## config.mk

```make
export PLATFORM = ihp-sg13g2
export DESIGN_NAME = orv64_clk_gate_ctrl_flat
export DESIGN_NICKNAME = d
export VERILOG_FILES = /design/src/rtl/orv64_clk_gate_ctrl_if.sv /design/src/rtl/orv64_clk_gate_ctrl.sv /design/src/flat_wrapper.sv
export SDC_FILE = /design/constraint.sdc
export NUM_CORES = 1
export LEC_CHECK = 0
export BUFFER_PORTS_ARGS = -buffer_cell sg13g2_buf_2
export CAP_MARGIN = 20
export CORE_MARGIN = 24
export CORE_UTILIZATION = 43
export DETAILED_ROUTE_END_ITERATION = 12
export SLEW_MARGIN = 5
export SYNTH_ARGS = -nofsm -noshare
export SYNTH_HDL_FRONTEND = slang
export SYNTH_SLANG_ARGS = --single-unit
```

## constraint.sdc

```tcl
create_clock -name clk -period 1.55 [get_ports clk]
set_input_delay 0 -clock clk [delete_from_list [all_inputs] [get_ports clk]]
set_output_delay 0 -clock clk [all_outputs]
set_load 0.05 [all_outputs]
```

## src/rtl/orv64_clk_gate_ctrl_if.sv

```systemverilog
// Bundle between the core top and the per-domain clock-gating controller.
// The master side is the core top, which drives configuration and domain activity.
// The slave side is the controller, which returns the gating enables and status.
interface orv64_clk_gate_ctrl_if #(
  parameter int NUM_DOM = 4,
  parameter int THR_W   = 8
);
  logic               cfg_gate_en;
  logic [THR_W-1:0]   cfg_idle_thr;
  logic [NUM_DOM-1:0] dom_busy;
  logic [NUM_DOM-1:0] dom_wake;
  logic [NUM_DOM-1:0] dom_force_on;
  logic [NUM_DOM-1:0] clk_en;
  logic [NUM_DOM-1:0] dom_rdy;
  logic [NUM_DOM-1:0] dom_gated;

  modport master (
    output cfg_gate_en, cfg_idle_thr, dom_busy, dom_wake, dom_force_on,
    input  clk_en, dom_rdy, dom_gated
  );

  modport slave (
    input  cfg_gate_en, cfg_idle_thr, dom_busy, dom_wake, dom_force_on,
    output clk_en, dom_rdy, dom_gated
  );
endinterface

```

## src/rtl/orv64_clk_gate_ctrl.sv

```systemverilog
// Per-domain clock-gating controller for the orv64 core.
// Each domain runs its own FSM. A domain is gated after a programmable run of
// idle cycles. It re-enables on demand and reports ready after a fixed settle
// window.
//
//   state | meaning
//   ------+-------------------------------------------------------------
//   RUN   | domain clocked and ready; counting consecutive idle cycles
//   GATED | clk_en low; waiting for any reason to run again
//   WAKE  | clk_en high, settling for WAKE_CYCLES before dom_rdy rises
module orv64_clk_gate_ctrl #(
  parameter int NUM_DOM     = 4,
  parameter int THR_W       = 8,
  parameter int WAKE_CYCLES = 2
) (
  input  logic                  clk,
  input  logic                  rst,
  orv64_clk_gate_ctrl_if.slave  bus
);

  // Wide enough to count from 0 up to WAKE_CYCLES-1; never narrower than 1 bit.
  localparam int WCW = (WAKE_CYCLES > 1) ? $clog2(WAKE_CYCLES) : 1;

  typedef enum logic [1:0] {
    ST_RUN   = 2'd0,
    ST_GATED = 2'd1,
    ST_WAKE  = 2'd2
  } state_t;

  for (genvar d = 0; d < NUM_DOM; d++) begin : g_dom
    state_t           state_q, state_d;
    logic [THR_W-1:0] idle_q, idle_d;
    logic [WCW-1:0]   wake_q, wake_d;
    logic             en_q, rdy_q, gated_q;
    logic             idle;

    // A domain counts as idle only when nothing needs it and gating is allowed.
    always_comb begin
      idle = !bus.dom_busy[d] && !bus.dom_wake[d] && !bus.dom_force_on[d] &&
             bus.cfg_gate_en && (bus.cfg_idle_thr != '0);
    end

    // Next-state and counter update. The GATED exit condition is simply !idle.
    always_comb begin
      state_d = state_q;
      idle_d  = idle_q;
      wake_d  = wake_q;
      case (state_q)
        ST_RUN: begin
          if (!idle) begin
            idle_d = '0;
          end else if (idle_q == bus.cfg_idle_thr - THR_W'(1)) begin
            state_d = ST_GATED;
            idle_d  = '0;
          end else begin
            // Wraps modulo 2^THR_W if the threshold was lowered below the count.
            idle_d = idle_q + THR_W'(1);
          end
        end
        ST_GATED: begin
          if (!idle) begin
            state_d = ST_WAKE;
            wake_d  = '0;
          end
        end
        ST_WAKE: begin
          // Settle window is fixed; inputs are ignored until it completes.
          wake_d = wake_q + WCW'(1);
          if (wake_q == WCW'(WAKE_CYCLES - 1)) begin
            state_d = ST_RUN;
            wake_d  = '0;
          end
        end
        default: begin
          state_d = ST_RUN;
          idle_d  = '0;
          wake_d  = '0;
        end
      endcase
    end

    // State, counters and outputs. The outputs are registered and decoded from the next state.
    always_ff @(posedge clk or posedge rst) begin
      if (rst) begin
        state_q <= ST_RUN;
        idle_q  <= '0;
        wake_q  <= '0;
        en_q    <= 1'b1;
        rdy_q   <= 1'b1;
        gated_q <= 1'b0;
      end else begin
        state_q <= state_d;
        idle_q  <= idle_d;
        wake_q  <= wake_d;
        en_q    <= (state_d != ST_GATED);
        rdy_q   <= (state_d == ST_RUN);
        gated_q <= (state_d == ST_GATED);
      end
    end

    assign bus.clk_en[d]    = en_q;
    assign bus.dom_rdy[d]   = rdy_q;
    assign bus.dom_gated[d] = gated_q;
  end

endmodule

```

## src/flat_wrapper.sv

```systemverilog
// flat-port wrapper written by rule: the top's interface ports become plain ports
module orv64_clk_gate_ctrl_flat 
#(
  parameter int NUM_DOM     = 4,
  parameter int THR_W       = 8,
  parameter int WAKE_CYCLES = 2
)
  (clk, rst, bus_cfg_gate_en, bus_cfg_idle_thr, bus_dom_busy, bus_dom_wake, bus_dom_force_on, bus_clk_en, bus_dom_rdy, bus_dom_gated);
  orv64_clk_gate_ctrl_if #(.NUM_DOM(NUM_DOM), .THR_W(THR_W)) bus_i ();
  input  logic clk;
  input  logic rst;
  input wire logic [$bits(bus_i.cfg_gate_en)-1:0] bus_cfg_gate_en;
  input wire logic [$bits(bus_i.cfg_idle_thr)-1:0] bus_cfg_idle_thr;
  input wire logic [$bits(bus_i.dom_busy)-1:0] bus_dom_busy;
  input wire logic [$bits(bus_i.dom_wake)-1:0] bus_dom_wake;
  input wire logic [$bits(bus_i.dom_force_on)-1:0] bus_dom_force_on;
  output wire logic [$bits(bus_i.clk_en)-1:0] bus_clk_en;
  output wire logic [$bits(bus_i.dom_rdy)-1:0] bus_dom_rdy;
  output wire logic [$bits(bus_i.dom_gated)-1:0] bus_dom_gated;
  assign bus_i.cfg_gate_en = bus_cfg_gate_en;
  assign bus_i.cfg_idle_thr = bus_cfg_idle_thr;
  assign bus_i.dom_busy = bus_dom_busy;
  assign bus_i.dom_wake = bus_dom_wake;
  assign bus_i.dom_force_on = bus_dom_force_on;
  assign bus_clk_en = bus_i.clk_en;
  assign bus_dom_rdy = bus_i.dom_rdy;
  assign bus_dom_gated = bus_i.dom_gated;
  orv64_clk_gate_ctrl #(.NUM_DOM(NUM_DOM), .THR_W(THR_W), .WAKE_CYCLES(WAKE_CYCLES)) u_core (.clk(clk), .rst(rst), .bus(bus_i));
endmodule
```

# After elaboration in Yosys (flattened, before gate mapping)
# Index checks and enable logic that the tools add are counted.
dict set report classes {
  addsub 9
  n_mux 44
  n_eq_ne 24
  reduce_logical 45
  bitwise_logic 4
}
# cell count
set ops {}
lappend ops {{8-bit 2-to-1 mux} 8}
lappend ops {{8-bit case mux with 2 select lines} 4}
lappend ops {{8-bit by 1-bit adder with 8-bit output, second input constant} 4}
lappend ops {{8-bit equality test} 4}
lappend ops {{2-bit 2-to-1 mux} 16}
lappend ops {{2-bit case mux with 3 select lines} 4}
lappend ops {{2-bit by 1-bit equality test with 1-bit output, second input constant} 8}
lappend ops {{1-bit logical AND} 16}
lappend ops {{2-bit zero test} 8}
lappend ops {{1-bit zero test} 12}
lappend ops {{1-bit case mux with 3 select lines} 4}
lappend ops {{2-bit equality test, second input constant} 4}
lappend ops {{1-bit 2-to-1 mux} 8}
lappend ops {{2-bit by 1-bit != test with 1-bit output, second input constant} 4}
lappend ops {{2-bit != test, second input constant} 4}
lappend ops {{2-bit AND reduction} 4}
lappend ops {{8-bit nonzero test} 1}
lappend ops {{2-bit OR reduction} 4}
lappend ops {{8-bit by 1-bit subtractor with 8-bit output, second input constant} 1}
lappend ops {{1-bit adder, second input constant} 4}
lappend ops {{1-bit inverter} 4}
dict set report totals {
  out_inout_bits 12
  reg_bits 56
}

# Longest topological paths before layout
# Gate-level depths: netlist (run 1).
dict set report logic_depth {
  ltp_word 8
  depth_mapped 10
}

# Worst setup path before layout (run 1)
# Ideal clock, no wire load.
dict set report synth_timing {
  path_kind {reg2reg}
  start {register u_core.g_dom[2].idle_q[0]}
  end {register u_core.g_dom[2].idle_q[6]}
  n_path_buf 2
  path_stages_with_launch 10
  t_arrival_ns 1.181
  synth_period_minus_slack_ns 1.306
  required_ns 1.425
  path_slack_ns 0.244
  cell_sequence {dfrbpq_1 -> buf_1 -> nor2b_1 -> a221oi_1 -> nor4_1 -> nand4_1 -> a21o_1 -> buf_2 -> nor3_2 -> nor3_1}
}
dict set report synth_via {
  elab_chain_len 4
}
# item line
set synth_rtl {}
lappend synth_rtl {{start, declared} orv64_clk_gate_ctrl.sv:32} ;# logic [THR_W-1:0] idle_q, idle_d;
lappend synth_rtl {{start signal, assigned} orv64_clk_gate_ctrl.sv:93} ;# idle_q <= idle_d;
lappend synth_rtl {{8-bit by 1-bit adder with 8-bit output or 8-bit equality test (tied branches)} {orv64_clk_gate_ctrl.sv:57, orv64_clk_gate_ctrl.sv:52}}
lappend synth_rtl {{8-bit 2-to-1 mux *} orv64_clk_gate_ctrl.sv:52} ;# end else if (idle_q == bus.cfg_idle_thr - THR_W'(1)) begin
lappend synth_rtl {{8-bit 2-to-1 mux *} orv64_clk_gate_ctrl.sv:50} ;# if (!idle) begin
lappend synth_rtl {{8-bit case mux with 2 select lines *} orv64_clk_gate_ctrl.sv:48} ;# case (state_q)
# Mark *: on every way between the ends. The rest lies on a longest branch, timed or not.
# A chain may end at the register's enable or synchronous reset.

# Worst setup path in the final report (run 1)
dict set report layout_timing {
  start {register u_core.g_dom[3].idle_q[2]}
  end {register u_core.g_dom[3].idle_q[4]}
}
dict set report layout_via {
  elab_chain_len 4
}
# item line
set layout_rtl {}
lappend layout_rtl {{start, declared} orv64_clk_gate_ctrl.sv:32}
lappend layout_rtl {{start signal, assigned} orv64_clk_gate_ctrl.sv:93}
lappend layout_rtl {{8-bit by 1-bit adder with 8-bit output or 8-bit equality test (tied branches)} {orv64_clk_gate_ctrl.sv:57, orv64_clk_gate_ctrl.sv:52}}
lappend layout_rtl {{8-bit 2-to-1 mux *} orv64_clk_gate_ctrl.sv:52}
lappend layout_rtl {{8-bit 2-to-1 mux *} orv64_clk_gate_ctrl.sv:50}
lappend layout_rtl {{8-bit case mux with 2 select lines *} orv64_clk_gate_ctrl.sv:48}
# Marked as above.

==> results.sh, run 1 <==
export IMPL_setup_viol=0
export IMPL_cts_sinks=52
export IMPL_synth_distinct_cells=36
export IMPL_switching_power_uw=431
export IMPL_peakVddDrop_uv=4640
export IMPL_power_uw=2590
export IMPL_antenna_found_initial=0
export IMPL_finClkSkew_ns=0.00413
export IMPL_grt_overflow_total=0
export IMPL_num_tap_cells=0
export IMPL_combPwrFrac_pct=7.9
export IMPL_fp_dieW_um=175
export IMPL_period_minus_slack_ns=1.37
export IMPL_ant_nets=0
export IMPL_synth_nets=522
export IMPL_crit_arrival_ns=1.49
export IMPL_r2r_end="u_core.g_dom[3].idle_q[4]$_DFFE_PP0N_"
export IMPL_fin_tns_setup_ns=0
export IMPL_grt_pass1_wl_mm=21.2
export IMPL_core_region_area_um2=15300
export IMPL_status="completed"
export IMPL_syn_avg_cell_area_um2=13.8
export IMPL_drv_fanout=0
export IMPL_r2r_start="u_core.g_dom[3].idle_q[2]$_DFFE_PP0N_"
export IMPL_cts_tree="built"
export IMPL_drt_iter0_drc=205
export IMPL_grtUsageTotal_pct=5.81
export IMPL_final_nets=566
export IMPL_cts_htree_levels=3
export IMPL_endpoint_kind="flip-flop"
export IMPL_place_hpwl_mm=10.3
export IMPL_ys_ff_latch=52
export IMPL_initial_utilization_pct=45.1
export IMPL_clock_latency_ns=0.23
export IMPL_finalHoldViolations=0
export IMPL_pin_count=35
export IMPL_placed_cells=531
export IMPL_hold_path_class="in2reg"
export IMPL_min_to="u_core.g_dom[0].state_q[0]$_DFF_PP0_"
export IMPL_synth_warnings=1
export IMPL_min_path_cells=3
export IMPL_grt_pass1_vias=3360
export IMPL_drt_pass1_iterations=4
export IMPL_crit_required_ns=1.67
export IMPL_switching_share_pct=16.7
export IMPL_dieArea_um2=30500
export IMPL_drive_gt1_share_pct=10.6
export IMPL_path_clk_slew_ns=0.05
export IMPL_powerDensity_nw_per_um2=360
export IMPL_die_h_um=175
export IMPL_rsz0062_at_grt="no"
export IMPL_clock_power_share_pct=20.3
export IMPL_route_vias_total=3435
export IMPL_p_int_uw=2160
export IMPL_power_frac_seq_pct=71.8
export IMPL_max_freq_mhz=727
export IMPL_clk_path_buf_depth=2
export IMPL_hold_start="bus_cfg_gate_en"
export IMPL_n_antenna_cell=0
export IMPL_start_kind="flip-flop"
export IMPL_io_buffer_count=34
export IMPL_maxCapViolCount=0
export IMPL_root_buffer="buf_4"
export IMPL_area_growth_pct=4.35
export IMPL_crit_fanout=7
export IMPL_leakage_uw=0.525
export IMPL_rr_worst_depth=9
export IMPL_grt_start_max_net_pins=9
export IMPL_worst_pin_slew_ns=0.330
export IMPL_gp_congestion=0.512
export IMPL_vias_per_cell=6.30
export IMPL_synth_cells=499
export IMPL_slew_headroom_pct=86.8
export IMPL_wire_per_inst_um=23.9
export IMPL_drc=0
export IMPL_routed_wl_mm=13.1
export IMPL_numCtsBuffers=9
export IMPL_hold_ws_ns=0.00394
export IMPL_drv_slew=0
export IMPL_rrSetupSlack_ns=0.18
export IMPL_std_cell_rows=32
export IMPL_period_share_pct=88.7
export IMPL_yosysSeqAreaShare_pct=37.0
export IMPL_path_class="reg2reg"
export IMPL_ys_flop_type="dfrbpq_1"
export IMPL_finalNonFillerCells=545
export IMPL_syn_cell_area_um2=6890
metrics by stage:
| step | worst slack, ns | utilization (%) | cell area (um2) |
|---|---|---|---|
| after CTS | 0.141 | 46.9 | 7170 |
| after floorplan | 0.244 | - | 6890 |
| after global routing | 0.00302 | 47.1 | 7190 |
| after global placement | 0.0769 | 45.9 | 7010 |
| after detailed placement | 0.0363 | 45.9 | 7010 |
| final | 0.175 | 47.1 | 7190 |
cells in the mapped netlist (2+ instances only):
library cell / count / share of area, %
a221oi_1: 8 / 1.7
and3_1: 4 / 0.74
xor2_1: 14 / 2.9
a21oi_2: 3 / 0.63
xnor2_1: 15 / 3.2
or2_1: 7 / 0.92
buf_1: 34 / 3.6
a21o_1: 7 / 1.3
nor2_1: 44 / 4.6
buf_16: 2 / 1.3
dfrbpq_1: 52 / 37
or3_1: 2 / 0.37
nand3b_1: 12 / 2.2
nor4_2: 2 / 0.63
buf_2: 4 / 0.53
nand2b_1: 12 / 1.6
a22oi_1: 5 / 0.79
mux2_1: 3 / 0.79
o21ai_1: 41 / 5.4
buf_8: 4 / 1.4
nand4_1: 9 / 1.4
nor3_1: 28 / 3.7
buf_4: 4 / 0.84
inv_1: 33 / 2.6
or4_1: 6 / 1.3
nand3_1: 25 / 3.3
nand2_1: 43 / 4.5
and2_1: 9 / 1.2
a21oi_1: 22 / 2.9
nor2b_1: 26 / 3.4
nor4_1: 14 / 2.2
cells by family (layout without fill, tap and decap cells):
kind of cell    Yosys count  after routing  synth area share [%]
compound gates           86             86                  12.7
xor+xnor                 29             29                  6.11
buf+inv                  81            127                  10.2
flops                    52             52                  37.0
mux                       4              4                  1.08
simple gates            247            247                  32.9
power groups by stage:
stage               clock network (uW)  registers [uW]  logic (uW)
floorplan                            0            1880         159
detailed placement                   0            1890         203
CTS                                544            1860         205
global route                       594            1860         230
finish                             525            1860         204
global placement                     0            1890         198
what timing repair did:
action                     4_1_cts  5_1_grt
setup buffers                    0        1
resized for setup                0        2
setup endpoints to repair        0        6
hold buffers                     0        0
layout make-up:
cell class | instances | area, um2
Clock inverter | 4 | 21.8
Multi-Input combinational cell | 366 | 3650
Sequential cell | 52 | 2550
Timing Repair Buffer | 81 | 662
Inverter | 33 | 180
Fill cell | 942 | 8080
Clock buffer | 9 | 131
cells in the final DEF (no fill, tap or decap), types with 8 or more instances in the layout:
cell / count
nand2b_1: 12
nand3_1: 25
dfrbpq_1: 52
buf_1: 43
buf_4: 10
nor3_1: 28
nand3b_1: 12
nor4_1: 13
xor2_1: 14
nor2_1: 44
nand2_1: 43
a221oi_1: 8
nor2b_1: 26
xnor2_1: 15
nand4_1: 9
and2_1: 9
inv_1: 37
a21oi_1: 22
o21ai_1: 41
buf_2: 37
flip-flops by register name, summed over array words and instances (netlist names):
signal / count
u_core.g_dom.wake_q: 4
u_core.g_dom.rdy_q: 4
u_core.g_dom.en_q: 4
u_core.g_dom.state_q: 8
u_core.g_dom.idle_q: 32
critical path, stage by stage, from the launching register on:
cell      delay (ns)
dfrbpq_1        0.23
xor2_1          0.13
nor4_1          0.17
a22oi_1         0.11
nor4_1          0.15
buf_1           0.13
a21oi_2         0.07
buf_2           0.12
nand4_1         0.06
nand3_1         0.08
layer usage:
metal | wire, um | up-vias | global-route usage, %
Metal2 | 7020 | 1549 | 14.7
Metal3 | 5800 | 66 | 9.16
Metal5 | 0 | - | 0
Metal1 | - | 1820 | -
Metal4 | 235 | 0 | 0.0290
worst max-delay path by stage:
stage	from	to	slack (ns)	depth (start not counted)
floorplan	u_core.g_dom[2].idle_q[0]$_DFFE_PP0N_	u_core.g_dom[2].idle_q[6]$_DFFE_PP0N_	0.24	9
detailed placement	bus_cfg_idle_thr[2]	u_core.g_dom[1].idle_q[5]$_DFFE_PP0N_	0.04	9
global route	u_core.g_dom[1].idle_q[0]$_DFFE_PP0N_	u_core.g_dom[1].idle_q[2]$_DFFE_PP0N_	0.003	8
global placement	bus_cfg_idle_thr[2]	u_core.g_dom[1].idle_q[7]$_DFFE_PP0N_	0.08	9
CTS	u_core.g_dom[2].idle_q[1]$_DFFE_PP0N_	u_core.g_dom[2].idle_q[7]$_DFFE_PP0N_	0.14	7
finish	u_core.g_dom[3].idle_q[2]$_DFFE_PP0N_	u_core.g_dom[3].idle_q[4]$_DFFE_PP0N_	0.18	9
Power figures use the tool's default switching activity.
==> run 2: changes to the inputs <==
--- a/config.mk
+++ b/config.mk
@@ -9,6 +9,7 @@
 export CAP_MARGIN = 20
 export CORE_MARGIN = 24
-export CORE_UTILIZATION = 43
+export CORE_UTILIZATION = 60
 export DETAILED_ROUTE_END_ITERATION = 12
+export PLACE_DENSITY = 0.82
 export SLEW_MARGIN = 5
 export SYNTH_ARGS = -nofsm -noshare
==> constraint.sdc (replaced) <==
create_clock -name clk -period 1.55 [get_ports clk]
set_input_delay 0 -clock clk [delete_from_list [all_inputs] [get_ports clk]]
set_output_delay 0 -clock clk [all_outputs]
set_load 0.1 [all_outputs]
==> results.sh, run 2 (synthesis gave the netlist of run 1 again) <==
export IMPL_period_share_pct=92.2
export IMPL_period_minus_slack_ns=1.43
export IMPL_maxCapViolCount=0
export IMPL_crit_chain="xor2_1, nor4_1, a22oi_1, nor4_2, a21oi_2, buf_1, nand4_1, nand3_1"
export IMPL_clk_path_buf_depth=2
export IMPL_route_vias_total=3554
export IMPL_crit_arrival_ns=1.54
export IMPL_cts_tree="built"
export IMPL_drt_iter0_drc=267
export IMPL_power_uw=2600
export IMPL_antenna_found_initial=0
export IMPL_n_antenna_cell=0
export IMPL_crit_buf_inv=1
export IMPL_final_nets=563
export IMPL_rsz0062_at_grt="no"
export IMPL_grt_start_max_net_pins=9
export IMPL_finalHoldViolations=0
export IMPL_io_buffer_count=34
export IMPL_start_kind="flip-flop"
export IMPL_cts_sinks=52
export IMPL_drive_gt1_share_pct=11.1
export IMPL_rr_worst_depth=8
export IMPL_grt_pass1_wl_mm=20.9
export IMPL_finalNonFillerCells=542
export IMPL_path_class="reg2reg"
export IMPL_cp_slowest_cell="dfrbpq_2"
export IMPL_status="completed"
export IMPL_place_hpwl_mm=10.2
export IMPL_routed_wl_mm=13.0
export IMPL_critical_path_depth=8
export IMPL_slew_headroom_pct=87.8
export IMPL_vias_per_cell=6.56
export IMPL_clock_latency_ns=0.24
export IMPL_area_growth_pct=4.27
export IMPL_path_delay_family="simple AND/OR/NAND/NOR gates"
export IMPL_root_buffer="buf_4"
export IMPL_initial_utilization_pct=63.1
export IMPL_fp_dieW_um=155
export IMPL_mostFrequentLayoutCell="dfrbpq_1"
export IMPL_fill_cells=577
export IMPL_r2r_start="u_core.g_dom[3].idle_q[2]$_DFFE_PP0N_"
export IMPL_crit_fanout=8
export IMPL_worst_pin_slew_ns=0.307
export IMPL_hold_path_class="in2reg"
export IMPL_drv_fanout=0
export IMPL_drv_slew=0
export IMPL_finClkSkew_ns=0.00746
export IMPL_grtUsageTotal_pct=7.45
export IMPL_core_region_area_um2=10900
export IMPL_placed_cells=528
export IMPL_top_register="u_core.g_dom.idle_q"
export IMPL_largest_reg_flops=32
export IMPL_peakVddDrop_uv=3050
export IMPL_final_cell_mix="dfrbpq_1 (51), nor2_1 (44), nand2_1 (43)"
export IMPL_die_h_um=155
export IMPL_setup_viol=0
export IMPL_fin_tns_setup_ns=0
export IMPL_path_clk_slew_ns=0.05
export IMPL_numCtsBuffers=9
export IMPL_max_freq_mhz=700
export IMPL_routed_wl_metal4_um=715
export IMPL_crit_required_ns=1.66
export IMPL_num_tap_cells=0
export IMPL_wire_per_inst_um=24.0
export IMPL_min_path_cells=3
export IMPL_reg_top3="u_core.g_dom.idle_q x32, u_core.g_dom.state_q x8"
export IMPL_hold_start="bus_dom_force_on[1]"
export IMPL_leakage_uw=0.261
export IMPL_drt_pass1_iterations=4
export IMPL_cts_htree_levels=3
export IMPL_grt_pass1_vias=3406
export IMPL_crit_start="u_core.g_dom[3].idle_q[2]$_DFFE_PP0N_"
export IMPL_gp_congestion=0.544
export IMPL_cts_setup_buffers=0
export IMPL_metal2Wirelength_mm=6.87
export IMPL_slowest_delay_ns=0.22
export IMPL_drc=0
export IMPL_ant_nets=0
export IMPL_fin_util_pct=65.8
export IMPL_std_cell_rows=27
export IMPL_route_metal3_wl_mm=5.41
export IMPL_powerDensity_nw_per_um2=362
export IMPL_grt_overflow_total=0
export IMPL_pin_count=35
export IMPL_endpoint_kind="flip-flop"
export IMPL_dieArea_um2=24100
[run 2: cell count changes in the layout (fill, tap and decap cells not counted), sizes merged]
cell         delta
dlygate4sd3     +1
buf             -4
[run 2: per-stage QoR]
step                      hold slack [ns]  setup WS, ns  cell area [um2]
after floorplan                     0.131         0.244             6890
after global placement              0.238        0.0689             6990
after detailed placement            0.247        0.0300             6990
after CTS                          0.0326       0.00789             7160
after global routing               0.0392       0.00649             7180
final                              0.0451         0.121             7180
[run 2: repair_timing]
| action | in CTS | in global routing |
|---|---|---|
| gates resized for setup | 0 | 3 |
| endpoints found under the setup margin | 0 | 6 |
| hold buffers | 1 | 0 |
| hold endpoints to repair | 2 | 0 |
[run 2: final cells by class]
cell class                 instances  area (um2)  share of cell area (%)
timing repair buffer              78         644                    8.97
multi-input combinational        366        3660                    50.9
sequential                        52        2550                    35.5
inverter                          33         180                    2.50
clock buffer                       9         131                    1.82
clock inverter                     4        21.8                   0.303
[run 2: path summary, 6_finish.rpt]
check	to	slack (ns)
max in group asynchronous	u_core.g_dom[0].idle_q[5]$_DFFE_PP0N_	0.98
worst min-delay path	u_core.g_dom[1].en_q$_DFF_PP1_	0.05
min in group asynchronous	u_core.g_dom[2].rdy_q$_DFF_PP1_	0.10
worst max-delay path	u_core.g_dom[3].idle_q[1]$_DFFE_PP0N_	0.12
worst min register to register	u_core.g_dom[2].wake_q$_DFFE_PP0P_	0.30
worst max register to register	u_core.g_dom[3].idle_q[1]$_DFFE_PP0N_	0.12
[run 2: power by group]
part | switching, uW | internal [uW]
Clock | 307 | 222
Sequential | 12.3 | 1850
Combinational | 119 | 88.2
[run 2: worst reg2reg max path: stages (launching register included)]
cell and delay (ns):
dfrbpq_2 0.22, xor2_1 0.13, nor4_1 0.18, a22oi_1 0.15
nor4_2 0.21, a21oi_2 0.17, buf_1 0.12, nand4_1 0.05
nand3_1 0.08
[run 2: metal layers]
metal	global-route usage (%)	vias to the layer above	share of wire, %
Metal1	-	1812	-
Metal5	0	-	0
Metal4	0.246	0	5.5
Metal2	19.9	1606	53
Metal3	10.8	136	42
==> run 3: changes to the inputs <==
BUFFER_PORTS_ARGS = -buffer_cell sg13g2_buf_1   (was -buffer_cell sg13g2_buf_2)
==> results.sh, run 3 (synthesis gave the netlist of run 1 again) <==
export IMPL_status="completed"
export IMPL_pin_count=35
export IMPL_drc=0
export IMPL_start_kind="flip-flop"
export IMPL_area_growth_pct=3.77
export IMPL_cts_htree_levels=3
export IMPL_rsz0062_at_grt="no"
export IMPL_hold_path_class="in2reg"
export IMPL_gp_congestion=0.543
export IMPL_num_tap_cells=0
export IMPL_power_uw=2570
export IMPL_place_area_um2=6970
export IMPL_routed_wl_metal4_um=759
export IMPL_antenna_found_initial=0
export IMPL_topRoutingLayerUsed="Metal4"
export IMPL_fin_tns_setup_ns=0
export IMPL_hold_ws_ns=0.0354
export IMPL_final_cell_mix="buf_1 (78), dfrbpq_1 (52), nor2_1 (44)"
export IMPL_period_minus_slack_ns=1.40
export IMPL_setup_viol=0
export IMPL_multiInputGateArea_um2=3650
export IMPL_drv_slew=0
export IMPL_crit_fanout=8
export IMPL_grt_pass1_wl_mm=20.6
export IMPL_fp_dieW_um=155
export IMPL_clock_latency_ns=0.23
export IMPL_slew_headroom_pct=83.1
export IMPL_max_freq_mhz=716
export IMPL_reg_top3="u_core.g_dom.idle_q x32, u_core.g_dom.state_q x8"
export IMPL_dieArea_um2=24100
export IMPL_top_register="u_core.g_dom.idle_q"
export IMPL_crit_required_ns=1.64
export IMPL_path_clk_slew_ns=0.05
export IMPL_ff_latch_area_um2=2550
export IMPL_vias_per_cell=6.34
export IMPL_initial_utilization_pct=63.1
export IMPL_root_buffer="buf_4"
export IMPL_finalHoldViolations=0
export IMPL_ant_nets=0
export IMPL_die_h_um=155
export IMPL_cts_setup_buffers=0
export IMPL_n_antenna_cell=0
export IMPL_finClkSkew_ns=0.00802
export IMPL_core_region_area_um2=10900
export IMPL_route_metal3_wl_mm=5.25
export IMPL_final_nets=568
export IMPL_cp_slowest_cell="dfrbpq_1"
export IMPL_route_vias_total=3468
export IMPL_cts_sinks=52
export IMPL_drv_fanout=0
export IMPL_grt_pass1_vias=3437
export IMPL_maxCapViolCount=0
export IMPL_endpoint_kind="flip-flop"
export IMPL_period_share_pct=90.1
export IMPL_worst_pin_slew_ns=0.425
export IMPL_fill_cells=576
export IMPL_grtUsageTotal_pct=7.27
export IMPL_rrSetupSlack_ns=0.15
export IMPL_largest_reg_flops=32
export IMPL_peakVddDrop_uv=4770
export IMPL_clk_path_buf_depth=2
export IMPL_powerDensity_nw_per_um2=360
export IMPL_cp_common_cell="nand2_1"
export IMPL_path_class="reg2reg"
export IMPL_grt_start_max_net_pins=9
export IMPL_crit_chain="nand3_1, nor4_1, nand2_1, nor2_1, nand2_1, xor2_1, nor3_1"
export IMPL_std_cell_rows=27
export IMPL_grt_overflow_total=0
export IMPL_mostFrequentLayoutCell="buf_1"
export IMPL_drt_pass1_iterations=4
export IMPL_metal2Wirelength_mm=6.31
export IMPL_slowest_delay_ns=0.28
export IMPL_io_buffer_count=34
export IMPL_crit_arrival_ns=1.49
export IMPL_drive_gt1_share_pct=4.57
export IMPL_numCtsBuffers=9
export IMPL_leakage_uw=0.262
export IMPL_drt_iter0_drc=225
export IMPL_postLayoutCellArea_um2=7150
export IMPL_cts_tree="built"
export IMPL_place_hpwl_mm=9.93
export IMPL_routed_wl_mm=12.3
export IMPL_wire_per_inst_um=22.5
export IMPL_fin_util_pct=65.4
run 3: metal layers:
layer	up-vias	track usage, %
Metal1	1825	-
Metal2	1518	18.9
Metal3	125	10.8
Metal4	0	0.436
Metal5	-	0
run 3: what timing repair did:
action / CTS / global route
endpoints found under the setup margin: 0 / 11
hold buffers: 1 / 0
gates resized for setup: 0 / 2
hold endpoints to repair: 2 / 0
run 3: where the power goes:
group	total, uW	internal, uW	switching (uW)
combinational	203	84.2	119
clock	506	222	284
sequential	1860	1850	11.9
run 3: cell type report:
cell class	count	area share [%]
timing repair buffer	83	8.65
clock inverter	4	0.305
clock buffer	9	1.83
inverter	33	2.51
multi-input combinational	366	51.1
sequential	52	35.6
run 3: metrics by stage:
stage	cells	worst slack [ns]
after floorplan	499	0.244
after global placement	533	0.101
after detailed placement	533	0.00904
after CTS	547	0.112
after global routing	547	0.00615
final	547	0.154
run 3: path summary, 6_finish.rpt:
kind                                                       start                               endpoint  depth (start not counted)
max                        u_core.g_dom[2].idle_q[1]$_DFFE_PP0N_  u_core.g_dom[2].idle_q[7]$_DFFE_PP0N_                          7
min                                              bus_dom_busy[0]   u_core.g_dom[0].state_q[0]$_DFF_PP0_                          4
max reg2reg                u_core.g_dom[2].idle_q[1]$_DFFE_PP0N_  u_core.g_dom[2].idle_q[7]$_DFFE_PP0N_                          7
min reg2reg                   u_core.g_dom[2].wake_q$_DFFE_PP0P_     u_core.g_dom[2].wake_q$_DFFE_PP0P_                          2
max in group asynchronous                                    rst  u_core.g_dom[0].idle_q[5]$_DFFE_PP0N_                          4
min in group asynchronous                                    rst  u_core.g_dom[3].idle_q[1]$_DFFE_PP0N_                          2
run 3: critical path, delay by kind of cell, from the launching register on:
family                    cells  cell delay (ns)
and+or+nand+nor               6             0.87
DFF                           1             0.28
xor gates and xnor gates      1             0.11
